$ cat src/rtl/mem_responder.sv
// Target-side memory endpoint: self-clearing storage, fixed-latency read pipeline, range error flags.
// Optional MEM_RESP_WR_BYPASS_EN: same-cycle write+read to one address returns the new data (write-first).
module mem_responder #(
  parameter int DATA_WIDTH = 32,
  parameter int DEPTH      = 16,
  parameter int RD_LATENCY = 2
) (
  input  logic                  clk,
  input  logic                  reset,
  input  logic                  write_en,
  input  logic                  read_en,
  input  logic [31:0]           addr,
  input  logic [DATA_WIDTH-1:0] w_data,
  output logic [DATA_WIDTH-1:0] r_data,
  output logic                  r_valid,
  output logic                  r_err,
  output logic                  w_err,
  output logic                  ready
);

  localparam int                ADDR_W     = $clog2(DEPTH);
  localparam logic [31:0]       DEPTH_W    = 32'(DEPTH);
  localparam logic [ADDR_W-1:0] LAST_INDEX = ADDR_W'(DEPTH - 1);

  typedef enum logic {INIT, RUN} state_t;

  state_t                  state;
  state_t                  state_next;
  logic [ADDR_W-1:0]       init_cnt;
  logic [DATA_WIDTH-1:0]   mem [DEPTH];
  logic [ADDR_W-1:0]       index;
  logic                    in_range;
  logic                    do_write;
  logic                    do_read;
  logic [DATA_WIDTH-1:0]   rd_value;
  logic [RD_LATENCY-1:0]   pipe_valid;
  logic [RD_LATENCY-1:0]   pipe_err;
  logic [DATA_WIDTH-1:0]   pipe_data [RD_LATENCY];
  logic                    w_err_q;

  // The full 32-bit address takes part in the range check, so aliases never hit storage.
  assign in_range = (addr < DEPTH_W);
  assign index    = addr[ADDR_W-1:0];
  assign ready    = (state == RUN);
  assign do_write = ready && write_en && in_range;
  assign do_read  = ready && read_en;

  always_comb begin
    state_next = state;
    if (state == INIT && init_cnt == LAST_INDEX) begin
      state_next = RUN;
    end
  end

  always_ff @(posedge clk) begin
    if (reset) begin
      state    <= INIT;
      init_cnt <= '0;
      w_err_q  <= 1'b0;
    end else begin
      state   <= state_next;
      w_err_q <= ready && write_en && !in_range;
      if (state == INIT) begin
        init_cnt <= init_cnt + ADDR_W'(1);
      end
    end
  end

  // Storage is cleared only by the INIT sweep, never by reset directly.
  always_ff @(posedge clk) begin
    if (!reset) begin
      if (state == INIT) begin
        mem[init_cnt] <= '0;
      end else if (do_write) begin
        mem[index] <= w_data;
      end
    end
  end

  always_comb begin
    rd_value = '0;
    if (in_range) begin
`ifdef MEM_RESP_WR_BYPASS_EN
      if (do_write) begin
        rd_value = w_data;
      end else begin
        rd_value = mem[index];
      end
`else
      rd_value = mem[index];
`endif
    end
  end

  // Data and error stages load only behind a valid entry, so the last stage holds the previous response.
  always_ff @(posedge clk) begin
    if (reset) begin
      pipe_valid <= '0;
      pipe_err   <= '0;
      for (int i = 0; i < RD_LATENCY; i++) begin
        pipe_data[i] <= '0;
      end
    end else begin
      pipe_valid[0] <= do_read;
      if (do_read) begin
        pipe_data[0] <= rd_value;
        pipe_err[0]  <= !in_range;
      end
      for (int i = 1; i < RD_LATENCY; i++) begin
        pipe_valid[i] <= pipe_valid[i-1];
        if (pipe_valid[i-1]) begin
          pipe_data[i] <= pipe_data[i-1];
          pipe_err[i]  <= pipe_err[i-1];
        end
      end
    end
  end

  assign r_valid = pipe_valid[RD_LATENCY-1];
  assign r_err   = pipe_valid[RD_LATENCY-1] && pipe_err[RD_LATENCY-1];
  assign r_data  = pipe_data[RD_LATENCY-1];
  assign w_err   = w_err_q;

endmodule
$ cat config.mk
export PLATFORM = ihp-sg13g2
export DESIGN_NAME = mem_responder
export DESIGN_NICKNAME = d
export VERILOG_FILES = /design/src/rtl/mem_responder.sv
export SDC_FILE = /design/constraint.sdc
export NUM_CORES = 1
export LEC_CHECK = 0
export ABC_AREA = 0
export BUFFER_PORTS_ARGS = -buffer_cell sg13g2_buf_4
export CORE_MARGIN = 18
export CORE_UTILIZATION = 65
export CTS_CLUSTER_DIAMETER = 200
export DETAILED_ROUTE_END_ITERATION = 10
export PLACE_DENSITY = 0.95
export SLEW_MARGIN = 10
export SYNTH_ARGS = -nofsm -noshare
export SYNTH_HDL_FRONTEND = slang
export SYNTH_SLANG_ARGS = --single-unit
$ cat constraint.sdc
create_clock -name clk -period 4.2 [get_ports clk]
set_input_delay 0.42 -clock clk [delete_from_list [all_inputs] [get_ports clk]]
set_output_delay 0.42 -clock clk [all_outputs]
set_load 0.02 [all_outputs]
$ cat ihp-sg13g2_excerpts/config.mk
# From ihp-sg13g2/config.mk (excerpt)
# A value set with ?= is a default, which the design's own settings replace.
export DONT_USE_CELLS += \
sg13g2_lgcp_1 \
sg13g2_sighold \
sg13g2_slgcp_1 \
sg13g2_dfrbp_2
export MIN_ROUTING_LAYER    ?= Metal2
export MAX_ROUTING_LAYER    ?= Metal5
$ cat ihp-sg13g2_excerpts/tech.lef
# From ihp-sg13g2/lef/sg13g2_tech.lef (excerpt)
LAYER Metal1
  TYPE ROUTING ;
  DIRECTION HORIZONTAL ;
  PITCH 0.42 ;
  WIDTH 0.16 ;
END Metal1
LAYER Metal2
  TYPE ROUTING ;
  DIRECTION VERTICAL ;
  PITCH 0.48 ;
  WIDTH 0.20 ;
END Metal2
LAYER Metal3
  TYPE ROUTING ;
  DIRECTION HORIZONTAL ;
  PITCH 0.42 ;
  WIDTH 0.20 ;
END Metal3
LAYER Metal4
  TYPE ROUTING ;
  DIRECTION VERTICAL ;
  PITCH 0.48 ;
  WIDTH 0.20 ;
END Metal4
LAYER Metal5
  TYPE ROUTING ;
  DIRECTION HORIZONTAL ;
  PITCH 0.42 ;
  WIDTH 0.20 ;
END Metal5
# From ihp-sg13g2/lef/sg13g2_stdcell.lef (excerpt)
SITE CoreSite
  CLASS CORE ;
  SIZE 0.48 BY 3.78 ;
END CoreSite
$ cat ihp-sg13g2_excerpts/setRC.tcl
# From ihp-sg13g2/setRC.tcl (excerpt)
# Resistance in kohm and capacitance in pF, per um of wire. Final timing uses extracted values instead.
set_layer_rc -layer Metal2 -resistance 2.53519E-03 -capacitance 1.69121E-04
set_layer_rc -layer Metal3 -resistance 1.54329E-03 -capacitance 1.82832E-04
set_layer_rc -layer Metal4 -resistance 6.31424E-04 -capacitance 1.66454E-04
set_layer_rc -layer Metal5 -resistance 6.84051E-04 -capacitance 8.57431E-05
set_wire_rc -signal -resistance 2.07259E-03 -capacitance 1.73072E-04
set_wire_rc -clock -resistance 2.48603E-03 -capacitance 1.44812E-04
$ cat ihp-sg13g2_excerpts/cells.lib
/* An excerpt, not the whole library; the values are those that the flow read. It holds, for a
   selection of cell families, the type with the most total area after synthesis of run 1. Some
   cells of the worst setup path after layout of run 1 are included. Delay tables are given for some
   arcs of that path. The other tables are samples, cut to their first index points. Other cells,
   attributes and tables are omitted. */
/* ihp-sg13g2/lib/sg13g2_stdcell_typ_1p20V_25C.lib */
library (sg13g2_stdcell_typ_1p20V_25C) {
  delay_model : table_lookup;
  capacitive_load_unit (1,pf);
  leakage_power_unit : "1pW";
  time_unit : "1ns";
  voltage_unit : "1V";
  input_threshold_pct_fall : 50;
  input_threshold_pct_rise : 50;
  nom_temperature : 25;
  nom_voltage : 1.2;
  output_threshold_pct_fall : 50;
  output_threshold_pct_rise : 50;
  slew_lower_threshold_pct_fall : 20;
  slew_lower_threshold_pct_rise : 20;
  slew_upper_threshold_pct_fall : 80;
  slew_upper_threshold_pct_rise : 80;
  operating_conditions (sg13g2_stdcell_typ_1p20V_25C) {
    process : 1;
    temperature : 25;
    voltage : 1.2;
  }
  power_lut_template (POWER_7x7ds1) {
    variable_1 : input_transition_time;
    variable_2 : total_output_net_capacitance;
  }
  lu_table_template (TIMING_DELAY_7x7ds1) {
    variable_1 : input_net_transition;
    variable_2 : total_output_net_capacitance;
  }
  power_lut_template (passive_POWER_7x1ds1) {
    variable_1 : input_transition_time;
  }
  cell (sg13g2_and2_1) {
    area : 9.072;
    cell_leakage_power : 137.61;
    pin (X) {
      direction : "output";
      function : "(A*B)";
      max_capacitance : 0.3;
    }
    pin (A) {
      direction : "input";
      capacitance : 0.00254256;
    }
    pin (B) {
      direction : "input";
      capacitance : 0.00253612;
    }
  }
  cell (sg13g2_buf_1) {
    area : 7.2576;
    cell_leakage_power : 110.317;
    pin (X) {
      direction : "output";
      function : "A";
      max_capacitance : 0.3;
      timing () {
        related_pin : "A";
        timing_sense : positive_unate;
        timing_type : combinational;
        cell_rise (TIMING_DELAY_7x7ds1) {
          index_1 ("0.0186, 0.0966, 0.174, 0.3294, 0.6408, 1.263, 2.5074");
          index_2 ("0.001, 0.0234, 0.039, 0.0648, 0.108, 0.18, 0.3");
          values ( \
            "0.0497009, 0.115315, 0.158891, 0.230819, 0.350969, 0.551218, 0.884669", \
            "0.0829743, 0.149228, 0.192875, 0.26469, 0.385024, 0.585176, 0.91895", \
            "0.103788, 0.170779, 0.214343, 0.286279, 0.406452, 0.606907, 0.940268", \
            "0.132908, 0.202704, 0.246186, 0.317797, 0.437829, 0.63809, 0.971759", \
            "0.172056, 0.249008, 0.292117, 0.363637, 0.483223, 0.683356, 1.01661", \
            "0.224761, 0.315172, 0.358203, 0.429152, 0.5489, 0.747993, 1.08054", \
            "0.295565, 0.406667, 0.45348, 0.525325, 0.64542, 0.845755, 1.1786" \
          );
        }
      }
    }
    pin (A) {
      direction : "input";
      capacitance : 0.00226339;
    }
  }
  cell (sg13g2_dfrbpq_1) {
    area : 48.9888;
    cell_leakage_power : 510.516;
    pin (Q) {
      direction : "output";
      function : "IQ";
      max_capacitance : 0.3;
    }
    pin (CLK) {
      direction : "input";
      capacitance : 0.00276968;
      internal_power () {
        rise_power (passive_POWER_7x1ds1) {
          index_1 ("0.0186, 0.0966");
          values ( \
            "0.0110468, 0.0106605" \
          );
        }
      }
    }
    pin (D) {
      direction : "input";
      capacitance : 0.00141962;
    }
    pin (RESET_B) {
      direction : "input";
      capacitance : 0.00508666;
    }
    ff (IQ,IQN) {
      clear : "RESET_B'";
      clocked_on : "CLK";
      next_state : "D";
    }
  }
  cell (sg13g2_mux2_1) {
    area : 18.144;
    cell_leakage_power : 246.339;
    pin (X) {
      direction : "output";
      function : "(!S*A0)+(S*A1)";
      max_capacitance : 0.3;
      internal_power () {
        related_pin : "S";
        rise_power (POWER_7x7ds1) {
          index_1 ("0.0186, 0.0966");
          index_2 ("0.001, 0.0234, 0.039");
          values ( \
            "0.00907677, 0.00945737, 0.00948487", \
            "0.00898543, 0.00934673, 0.00940513" \
          );
        }
      }
    }
    pin (A0) {
      direction : "input";
      capacitance : 0.00278055;
    }
    pin (A1) {
      direction : "input";
      capacitance : 0.00288461;
    }
    pin (S) {
      direction : "input";
      capacitance : 0.00505031;
    }
  }
  cell (sg13g2_nand4_1) {
    area : 10.8864;
    pin (Y) {
      direction : "output";
      function : "!(A*B*C*D)";
      max_capacitance : 0.3;
      timing () {
        related_pin : "B";
        timing_sense : negative_unate;
        timing_type : combinational;
        cell_fall (TIMING_DELAY_7x7ds1) {
          index_1 ("0.0186, 0.0966, 0.174, 0.3294, 0.6408, 1.263, 2.5074");
          index_2 ("0.001, 0.0234, 0.039, 0.0648, 0.108, 0.18, 0.3");
          values ( \
            "0.0712232, 0.249198, 0.371532, 0.573904, 0.912287, 1.4768, 2.41725", \
            "0.0971045, 0.281225, 0.404159, 0.607289, 0.945852, 1.51009, 2.45048", \
            "0.115536, 0.311595, 0.435433, 0.638403, 0.97753, 1.54208, 2.48256", \
            "0.142168, 0.366828, 0.495835, 0.701153, 1.0408, 1.60588, 2.54714", \
            "0.179651, 0.458491, 0.602686, 0.821321, 1.16821, 1.73442, 2.67545", \
            "0.235331, 0.597597, 0.774187, 1.02576, 1.4034, 1.98936, 2.93715", \
            "0.322433, 0.80121, 1.02814, 1.34115, 1.78887, 2.44142, 3.4374" \
          );
        }
      }
    }
    pin (A) {
      direction : "input";
      capacitance : 0.00287103;
    }
    pin (B) {
      direction : "input";
      capacitance : 0.00301034;
    }
    pin (C) {
      direction : "input";
      capacitance : 0.00302907;
    }
    pin (D) {
      direction : "input";
      capacitance : 0.00299934;
    }
  }
  cell (sg13g2_nor4_2) {
    area : 21.7728;
    pin (Y) {
      direction : "output";
      function : "!(A+B+C+D)";
      max_capacitance : 0.6;
      timing () {
        related_pin : "A";
        timing_sense : negative_unate;
        timing_type : combinational;
        cell_rise (TIMING_DELAY_7x7ds1) {
          index_1 ("0.0186, 0.0966, 0.174, 0.3294, 0.6408, 1.263, 2.5074");
          index_2 ("0.001, 0.0468, 0.078, 0.1296, 0.216, 0.36, 0.6");
          values ( \
            "0.111204, 0.386114, 0.570494, 0.875226, 1.38517, 2.23498, 3.65122", \
            "0.13666, 0.41212, 0.597162, 0.9026, 1.41326, 2.26325, 3.67965", \
            "0.153314, 0.431654, 0.616906, 0.92241, 1.43355, 2.28362, 3.69974", \
            "0.175937, 0.465974, 0.651832, 0.95763, 1.47227, 2.31937, 3.73643", \
            "0.202236, 0.523651, 0.715443, 1.02435, 1.53574, 2.3867, 3.80406", \
            "0.226634, 0.61119, 0.819002, 1.14323, 1.66535, 2.51877, 3.93516", \
            "0.251214, 0.738489, 0.981652, 1.3404, 1.89618, 2.77534, 4.20275" \
          );
        }
      }
    }
    pin (A) {
      direction : "input";
      capacitance : 0.00575888;
    }
    pin (B) {
      direction : "input";
      capacitance : 0.00571716;
    }
    pin (C) {
      direction : "input";
      capacitance : 0.00567206;
    }
    pin (D) {
      direction : "input";
      capacitance : 0.00553397;
    }
  }
}
# Cells and area after synthesis of run 1, for the excerpt's cell types
# synth_cells_by_type
cell_type,count,area_um2
dfrbpq_1,586,28707.4
mux2_1,618,11213.0
and2_1,496,4499.7
buf_1,197,1429.7
nand4_1,20,217.7
nor4_2,3,65.3
types not in the excerpt (26),711,9997.2
total,2631,56130.1

# Cell delays on the worst setup path of the routed design of run 1
# With extracted wires. A load is pins plus wire; the timer also models wire resistance, so a delay can differ from the table's value at that load.
# layout_path_start
path_kind,reg2reg
launch_clock_arrival_ns,0.3244
# layout_path_arcs
cell_type,arc,edges,wire_delay_in_ns,in_slew_ns,load_pF,cell_delay_ns,t_out_ns
dfrbpq_1,CLK to Q,rise to rise,0.0000,0.0235,0.0454,0.2843,0.6087
nand3b_1,C to Y,rise to fall,0.0007,0.1886,0.0108,0.1710,0.7804
nor4_2,A to Y,fall to rise,0.0001,0.1220,0.0339,0.3399,1.1204
buf_1,A to X,rise to rise,0.0013,0.3325,0.0287,0.2177,1.3394
buf_1,A to X,rise to rise,0.0002,0.1243,0.0363,0.1928,1.5325
nand4_1,B to Y,rise to fall,0.0002,0.1534,0.0797,0.7447,2.2774
buf_1,A to X,fall to fall,0.0009,0.8734,0.0325,0.2785,2.5568
buf_1,A to X,fall to fall,0.0009,0.1160,0.0516,0.2099,2.7676
mux2_1,S to X,fall to rise,0.0005,0.1641,0.0120,0.2010,2.9691
# layout_path_end
arrival_time_ns,2.9693
required_ns,4.3982
path_slack_ns,1.4289

==> reports/results.ini, run 1 <==
[floorplanning]
num_tap_cells = 0
die_area_mm2 = 0.109
initial_core_util = 0.658
rows = 77
die_width_um = 330
coreArea_mm2 = 0.0854
die_h_um = 330
io-pin-count = 104

[sta]
rsz0062_at_grt = false
hold_violations = 0
fin_crit_ns = 2.77
min_period_over_period = 0.660
slew_viol_final = 0
fmax_ghz = 0.361
fin_ws_ns = 1.43
skew_ns = 0.00955
fanout_violations = 1
report.final.setup_viol = 0
finalSetupTns_ns = 0
tightest_slew_ns = 1.01
slew_headroom = 0.596

[global_routing]
grt_max_degree = 17
gr-total-overflow = 0
grt_pass1_wl_mm = 195
grt_use_total = 0.157
antenna_found_initial = 0
grt_pass1_vias = 23637

[route]
vias = 23880
antenna_left = 0
wl_per_cell_um = 39.1
first_iter_violations = 2373
drc = 0
firstDrtPassIters = 5
wl_mm = 133
via_per_inst = 7.00

[synthesis]
ys_ff_latch = 586
ys_warn_count = 1
synth_area_per_cell_um2 = 21.3
yosys_most_used_dff = dfrbpq_1
syn_inst = 2631
yosysTopAreaCellShare = 0.511
seq_area_frac_synth = 0.511
synth_comb_area_leader = multiplexers
synth_compound_area_frac = 0.0398
synth_cell_types = 32
synth-simple-area-share = 0.134
ys_top_cells_by_area = dfrbpq_1 (51%), mux2_1 (20%), and2_1 (8.0%), mux4_1 (4.1%), buf_1 (2.5%)
synth_area_leader_cell = dfrbpq_1
syn-cell-area_mm2 = 0.0561
synth-xor-area-share = 0.000776
synthMuxAreaShare = 0.241

[cts]
hold_buffers = 0
postCtsSetupBuffers = 0
clk-insertion-delay-late_ns = 0.33
cts-buffers-inserted = 91
htree_levels = 4
cts-root-buf = buf_16
cts_resized = 0
cts_buffer_depth = 3
clock_sinks = 586
path_clk_slew_ns = 0.02
cts_tree = done

[cells_and_area]
area_growth_pct = 15.1
fin_area_mm2 = 0.0646
utilization = 0.757
diodes = 0
seq_area_mm2 = 0.0287
nNetsFinal = 3475
num-fill-cells = 2878
final_cells = 3412
multi_input_area_mm2 = 0.0233
drive_above_1_share = 0.0607

[worst_setup_path]
r2r_cells = 8
start_kind = flip-flop
path_common_cell = buf_1
cp_max_fo = 8
end_kind = flip-flop
path_cells = nand3b_1 -> nor4_2 -> buf_1 -> buf_1 -> nand4_1 -> buf_1 -> buf_1 -> mux2_1
criticalPathCategory = flip-flop to flip-flop
critPathSlowestCell = nand4_1
cp_slowest_stage_delay_ns = 0.74
critPathArrivalTime_ns = 2.97
worstPathRequired_ns = 4.40

[status]
status = complete, but fails checks
violations = max-fanout violations

[min_path]
holdCritPathClass = input port to flip-flop
whs_path_depth = 2

[pwr]
powerDensity_mw_per_mm2 = 203
cellLeakagePower_nw = 1860
vdd_drop_max_uv = 4400

[place]
placed_cell_area_mm2 = 0.0602
place_hpwl_mm = 91.8
pre_cts_slack_ns = 1.18
dp.cells = 3314
gp_congestion = 0.496
port_buffers = 103

[flow_run]
maxCapViolations = 0

==> cell usage after synthesis, types with 3 or more instances <==
| cell type | instances |
|---|---|
| mux4_1 | 61 |
| and4_1 | 16 |
| and2_1 | 496 |
| nand4_1 | 20 |
| nand2_1 | 89 |
| nand3_1 | 52 |
| buf_8 | 4 |
| buf_4 | 43 |
| a22oi_1 | 53 |
| a21o_1 | 7 |
| buf_2 | 55 |
| a221oi_1 | 57 |
| nor4_1 | 4 |
| a21oi_1 | 81 |
| nor2_1 | 14 |
| dfrbpq_1 | 586 |
| mux2_1 | 618 |
| nand2b_1 | 72 |
| nor4_2 | 3 |
| or4_1 | 3 |
| buf_16 | 31 |
| buf_1 | 197 |
| nor2b_1 | 51 |
| or2_1 | 3 |
| inv_1 | 5 |
==> through the flow <==
stage	hold WS (ns)	power [mW]
2_1_floorplan	0.263	7.91
3_3_place_gp	0.277	8.03
3_5_place_dp	0.292	8.04
4_1_cts	0.221	13.1
5_1_grt	0.218	13.3
6_report	0.285	13.1
==> where the power goes <==
part | switching (mW) | internal (mW)
registers | 0.00256 | 7.56
clock network | 1.74 | 3.39
logic | 0.295 | 0.156
total | 2.04 | 11.1
==> worst max-delay path: cells and delay by family, from the launching register on <==
family	cells	cell delay, ns
mux	1	0.20
simple gates	3	1.25
buf+inv	4	0.90
flops	1	0.28
==> layout make-up <==
type | count | area share
Tie cell | 586 | 0.0658
Inverter | 5 | 0.000421
Timing Repair Buffer | 428 | 0.0597
Sequential cell | 586 | 0.444
Multi-Input combinational cell | 1709 | 0.361
Clock buffer | 98 | 0.0688
==> layer usage <==
layer / wire [um] / part of all wire / track usage / up-vias
Metal2: 63800 / 0.48 / 0.395 / 11419
Metal4: 14400 / 0.11 / 0.0214 / 83
Metal5: 803 / 0.0060 / 0.00149 / -
Metal1: - / - / - / 10594
Metal3: 54400 / 0.41 / 0.229 / 1784
==> path summary, 6_finish.rpt <==
kind | endpoint | start | slack [ns]
max | mem[5][16] | ready | 1.43
min | mem[0][11] | w_data[11] | 0.29
max reg2reg | mem[5][16] | ready | 1.43
min reg2reg | pipe_err[1] | pipe_err[0] | 0.30
==> registers in the layout, summed over array words and instances, names as in the netlist <==
signal / count
mem: 512
pipe_data: 64
init_cnt: 4
ready: 1
pipe_err: 2
pipe_valid: 2
w_err: 1
==> layout by cell type, fill, tap and decap left out, types with 72 or more instances in the layout <==
cell	n
a21oi_1	81
buf_4	103
nand2b_1	72
nand2_1	89
mux2_1	618
tiehi	586
dfrbpq_1	586
buf_1	323
and2_1	496
buf_16	98
==> logic make-up (layout without fill, tap and decap cells) <==
kind of cell    Yosys count  in the layout
buf+inv                 335            531
simple gates            828            828
other cells               1            586
flops                   586            586
mux                     679            679
xor+xnor                  3              3
compound gates          199            199
Power figures use the tool's default switching activity.
==> run 2, diff against run 1 <==
- CORE_UTILIZATION: 65 -> 56
- PLACE_DENSITY: 0.95 -> 0.88
- clock period: 4.2 -> 2.5 ns (I/O delays scaled with it)
==> run 2 against run 1 <==
The flow still finishes with violations (max-fanout violations). Worst setup slack got worse by 1.2 ns. Via count fell by 9.2%. Critical path depth did not move. Die area rose by 14%. Sequential share of layout area fell by 0.43 points. Critical path type is now input port to flip-flop. Highest routed layer unchanged.
==> reports/results.ini, run 2 (synthesized netlist as in run 1, its figures left out) <==
[status]
status = complete, but fails checks
violations = max-fanout violations

[floorplanning]
rows = 83  ; +7.8%
num_tap_cells = 0  ; unchanged
coreArea_mm2 = 0.0992  ; +16%
die_h_um = 353  ; +6.9%
die_area_mm2 = 0.124  ; +14%
die_width_um = 353  ; +6.9%
io-pin-count = 104  ; unchanged
initial_core_util = 0.566  ; -0.0920

[global_routing]
antenna_found_initial = 0  ; unchanged
grt_use_total = 0.123  ; -0.0337
gr-total-overflow = 0  ; unchanged
grt_pass1_wl_mm = 175  ; -10%
grt_pass1_vias = 22225  ; -6.0%
grt_max_degree = 17  ; unchanged

[worst_setup_path]
path_cells = dlygate4sd3_1 -> buf_4 -> nand3b_1 -> nor4_2 -> buf_1 -> nand4_1 -> buf_1 -> mux2_1
criticalPathCategory = input port to flip-flop
path_common_cell = buf_1
crit_family = simple AND/OR/NAND/NOR gates
critPathSlowestCell = nand4_1
r2r_cells = 6  ; -2
critPathArrivalTime_ns = 2.51  ; -0.46 ns
worst-path-buf-inv = 4  ; unchanged
cp_slowest_stage_delay_ns = 0.46  ; -0.28 ns
end_kind = flip-flop
r2r-start = init_cnt[0]
start_kind = input port
r2r-end = mem[13][5]
worstPathRequired_ns = 2.71  ; -1.69 ns
r2r_slack_ns = 0.22  ; -1.21 ns
cp_max_fo = 8  ; unchanged

[sta]
skew_ns = 0.0445  ; +0.0349 ns
min_period_over_period = 0.920
rsz0062_at_grt = false
finalSetupTns_ns = 0  ; unchanged
slew_headroom = 0.612  ; +0.0162
fin_crit_ns = 2.30
hold_violations = 0  ; unchanged
tightest_slew_ns = 0.973  ; -0.0406 ns
fmax_ghz = 0.435
holdWs_ns = 0.114  ; -0.171 ns
slew_viol_final = 0  ; unchanged
fanout_violations = 1  ; unchanged
report.final.setup_viol = 0  ; unchanged

[cts]
path_clk_slew_ns = 0.02  ; about the same
htree_levels = 4  ; unchanged
cts_tree = done
cts-root-buf = buf_16
cts_resized = 0  ; unchanged
cts-buffers-inserted = 91  ; unchanged
clk-insertion-delay-late_ns = 0.36  ; +0.03 ns
clock_sinks = 586  ; unchanged
cts_buffer_depth = 3  ; unchanged

[route]
wl_mm = 118  ; -11%
drc = 0  ; unchanged
firstDrtPassIters = 5  ; unchanged
wl_per_cell_um = 34.2  ; -13%
via_per_inst = 6.26  ; -11%
first_iter_violations = 1444  ; -39%
vias = 21674  ; -9.2%
antenna_left = 0  ; unchanged

[flow_run]
maxCapViolations = 0  ; unchanged

[cells_and_area]
largest_reg_flops = 512  ; unchanged
final_cells = 3461  ; +1.4%
final_common_cell = mux2_1
area_growth_pct = 16.2
drive_above_1_share = 0.0722  ; +0.0116
utilization = 0.658  ; -0.0996
final_cell_mix = mux2_1 (618), dfrbpq_1 (586), tiehi (586)
reg.largest.list = mem: 512 flops, pipe_data: 64 flops, init_cnt: 4 flops
regMostFlops = mem
nNetsFinal = 3524  ; +1.4%
fin_area_mm2 = 0.0653  ; +0.97%
diodes = 0  ; unchanged

[pwr]
powerDensity_mw_per_mm2 = 337  ; +66%
cellLeakagePower_nw = 2620  ; +41%
vdd_drop_max_uv = 8330  ; +90%

[place]
port_buffers = 103  ; unchanged
dp.cells = 3348  ; +1.0%
placed_cell_area_mm2 = 0.0606  ; +0.65%
gp_congestion = 0.478  ; -3.7%
place_hpwl_mm = 86.8  ; -5.5%

[min_path]
holdCritPathClass = input port to flip-flop
whs_path_depth = 2  ; unchanged
min_from = w_data[10]
min_delay_worst_endpoint = mem[0][10]

==> run 2: per-layer routing <==
metal	global-route usage	vias to the layer above	wire, um
Metal1	-	10710	-
Metal2	0.293	10133	58000
Metal3	0.203	818	53900
Metal4	0.00609	13	6280
Metal5	0	-	103
==> run 2: worst max-delay path by stage <==
| stage | slack, ns | to | startpoint | cells past startpoint |
|---|---|---|---|---|
| CTS | 0.20 | mem[3][8] | ready | 6 |
| global route | 0.001 | mem[13][2] | init_cnt[0] | 6 |
| floorplan | 1.06 | mem[3][10] | addr[18] | 9 |
| finish | 0.20 | mem[7][31] | reset | 8 |
| detailed placement | 0.14 | mem[3][4] | addr[18] | 7 |
| global placement | 0.20 | mem[3][8] | addr[18] | 7 |
==> run 2: repair_timing <==
item | CTS | global route
hold endpoints to repair | 0 | 26
setup buffers | 0 | 2
hold buffers | 0 | 13
setup endpoints to repair | 0 | 13
==> run 2: worst register-to-register path, stage delays in order, from the launching register on <==
cell and delay (ns):
dfrbpq_1 0.26, nor2b_1 0.26, buf_1 0.21, nand4_1 0.81, buf_1 0.33, and2_1 0.13
mux2_1 0.11
==> run 2: through the flow <==
| stage | worst slack [ns] | total power, mW |
|---|---|---|
| final | 0.199 | 22.0 |
| after global routing | 0.00107 | 22.4 |
| after CTS | 0.197 | 22.0 |
| after detailed placement | 0.142 | 13.5 |
| after global placement | 0.203 | 13.5 |
| after floorplan | 1.06 | 13.3 |
==> run 2: report_power, final <==
| part | total (mW) | switching (mW) | internal (mW) |
|---|---|---|---|
| logic | 0.743 | 0.464 | 0.278 |
| registers | 12.7 | 0.00574 | 12.7 |
| clock network | 8.56 | 2.87 | 5.69 |
| total | 22.0 | 3.34 | 18.7 |
==> run 2: final cells by class <==
class                      count  area [um2]
clock buffer                  98        4450
timing repair buffer         477        4480
tie                          586        4250
multi-input combinational   1709       23300
fill                        4313       34000
sequential                   586       28700
inverter                       5        27.2
==> run 3, diff against run 2 <==
--- a/config.mk
+++ b/config.mk
@@ -13,5 +13,6 @@
 export DETAILED_ROUTE_END_ITERATION = 10
 export PLACE_DENSITY = 0.88
-export SLEW_MARGIN = 10
+export REMOVE_ABC_BUFFERS = 1
+export SLEW_MARGIN = 15
 export SYNTH_ARGS = -nofsm -noshare
 export SYNTH_HDL_FRONTEND = slang
==> constraint.sdc (replaced) <==
create_clock -name clk -period 2.5 [get_ports clk]
set_input_delay 0.125 -clock clk [delete_from_list [all_inputs] [get_ports clk]]
set_output_delay 0.125 -clock clk [all_outputs]
set_load 0.02 [all_outputs]
==> run 3 against run 2 <==
Sequential power about the same. Maximum frequency shrank 0.54%. Non-clock buffer count grew 21. Combinational power increased by 3.0%. Global-route usage increased by 0.19 points. The run still ends with max-fanout violations unresolved. Clock-buffer cell count unchanged. First-iteration DRC count fell by 16%. Worst setup slack worse by 0.012 ns. Critical path type is now flip-flop to flip-flop. Via count about the same.
==> reports/results.ini, run 3 (synthesized netlist as in run 1, its figures left out) <==
[cts]
cts_buffer_depth = 3  ; unchanged
cts-buffers-inserted = 91  ; unchanged
cts-root-buf = buf_16
clock_sinks = 586  ; unchanged
path_clk_slew_ns = 0.02  ; about the same
cts_tree = done
postCtsSetupBuffers = 0  ; unchanged
clk-insertion-delay-late_ns = 0.34  ; -0.02 ns
htree_levels = 4  ; unchanged

[floorplanning]
initial_core_util = 0.566  ; unchanged
die_h_um = 353  ; unchanged
rows = 83  ; unchanged
num_tap_cells = 0  ; unchanged
die_area_mm2 = 0.124  ; unchanged
coreArea_mm2 = 0.0992  ; unchanged
die_width_um = 353  ; unchanged
io-pin-count = 104  ; unchanged

[sta]
finalSetupTns_ns = 0  ; unchanged
min_period_over_period = 0.925  ; +0.00500
fanout_violations = 1  ; unchanged
tightest_slew_ns = 0.714  ; -0.259 ns
hold_violations = 0  ; unchanged
report.final.setup_viol = 0  ; unchanged
fin_crit_ns = 2.31  ; +0.0125 ns
skew_ns = 0.00868  ; -0.0358 ns
rsz0062_at_grt = false
slew_viol_final = 0  ; unchanged
fmax_ghz = 0.432  ; -0.54%
slew_headroom = 0.715  ; +0.103
holdWs_ns = 0.0911  ; -0.0227 ns

[worst_setup_path]
start_kind = flip-flop
cp_slowest_stage_delay_ns = 0.54  ; +0.08 ns
path_cells = nand3b_1 -> nor4_2 -> buf_2 -> nand4_1 -> buf_2 -> mux2_1
worst-path-buf-inv = 2  ; -2
cp_max_fo = 8  ; unchanged
path_common_cell = buf_2
end_kind = flip-flop
critPathArrivalTime_ns = 2.52  ; about the same
criticalPathCategory = flip-flop to flip-flop
critPathSlowestCell = nand4_1
worstPathRequired_ns = 2.71  ; about the same
crit_family = simple AND/OR/NAND/NOR gates

[route]
first_iter_violations = 1216  ; -16%
wl_per_cell_um = 34.3  ; +0.40%
vias = 21695  ; +0.097%
firstDrtPassIters = 5  ; unchanged
metal2_length_mm = 58.9  ; +1.5%
route.metal4.wl_mm = 6.32  ; +0.69%
via_per_inst = 6.23  ; -0.51%
route.metal3.wl_mm = 54.2  ; +0.50%
antenna_left = 0  ; unchanged
drc = 0  ; unchanged
wl_mm = 119  ; +1.0%

[status]
status = complete, but fails checks
violations = max-fanout violations

[cells_and_area]
final_cell_mix = mux2_1 (618), dfrbpq_1 (586), tiehi (586)
area_growth_pct = 16.9
nNetsFinal = 3545  ; +0.60%
reg.largest.list = mem: 512 flops, pipe_data: 64 flops, init_cnt: 4 flops
diodes = 0  ; unchanged
regMostFlops = mem
drive_above_1_share = 0.0767  ; +0.00445
final_cells = 3482  ; +0.61%
final_common_cell = mux2_1
largest_reg_flops = 512  ; unchanged

[global_routing]
antenna_found_initial = 0  ; unchanged
grt_use_total = 0.125  ; +0.00191
grt_max_degree = 17  ; unchanged
grt_pass1_vias = 22539  ; +1.4%
grt_pass1_wl_mm = 178  ; +1.6%
gr-total-overflow = 0  ; unchanged

[pwr]
powerDensity_mw_per_mm2 = 336  ; -0.44%
vdd_drop_max_uv = 5790  ; -31%
cellLeakagePower_nw = 2600  ; -0.64%
total_power_mw = 22.0  ; +0.13%

[place]
port_buffers = 103  ; unchanged
gp_congestion = 0.480  ; +0.48%
dp.cells = 3353  ; +0.15%
place_hpwl_mm = 87.4  ; +0.75%

[flow_run]
maxCapViolations = 0  ; unchanged

[min_path]
holdCritPathClass = input port to flip-flop

## run 3: cell count changes in the layout (fill, tap and decap cells not counted), sizes merged
cell,change
buf,+3
dlygate4sd3,+18
## run 3: per-stage QoR
step / setup WS, ns / util / area (um2)
2_1_floorplan: -0.337 / - / 56300
3_3_place_gp: 0.329 / 0.611 / 60700
3_5_place_dp: 0.281 / 0.611 / 60700
4_1_cts: 0.274 / 0.661 / 65600
5_1_grt: 0.0525 / 0.661 / 65600
6_report: 0.186 / 0.661 / 65600
## run 3: repair_timing
item | 4_1_cts | 5_1_grt
hold buffers | 31 | 0
gates resized for setup | 0 | 0
endpoints found under the hold margin | 80 | 0
## run 3: path summary, 6_finish.rpt
check	startpoint	to	slack (ns)	cells past startpoint
setup / recovery	ready	mem[9][14]	0.19	6
hold reg to reg	pipe_err[0]	pipe_err[0]	0.30	2
setup reg to reg	ready	mem[9][14]	0.19	6
hold / removal	reset	pipe_valid[1]	0.09	3
## run 3: routing by layer
layer / vias up / part of all wire / track usage
Metal1: 10744 / - / -
Metal2: 10165 / 0.49 / 0.299
Metal3: 770 / 0.45 / 0.205
Metal4: 16 / 0.053 / 0.00606
Metal5: - / 0.00089 / 0
## run 3: cell type report
cell class	instances	area, um2
inverters	5	27.2
repair buffers	498	4860
fillers	4300	33600
flip-flops and latches	586	28700
multi-input cells	1709	23300
tie cells	586	4250
clock buffers	98	4450
## run 3: tightest hold or removal path: cells and delay by family
family	cells	cell delay (ns)
buf+inv	2	0.21
simple gates	1	0.06
## run 3: where the power goes
part,switching (mW),internal [mW],total [mW]
Clock,2.88,5.69,8.57
Sequential,0.00423,12.7,12.7
Combinational,0.470,0.295,0.765
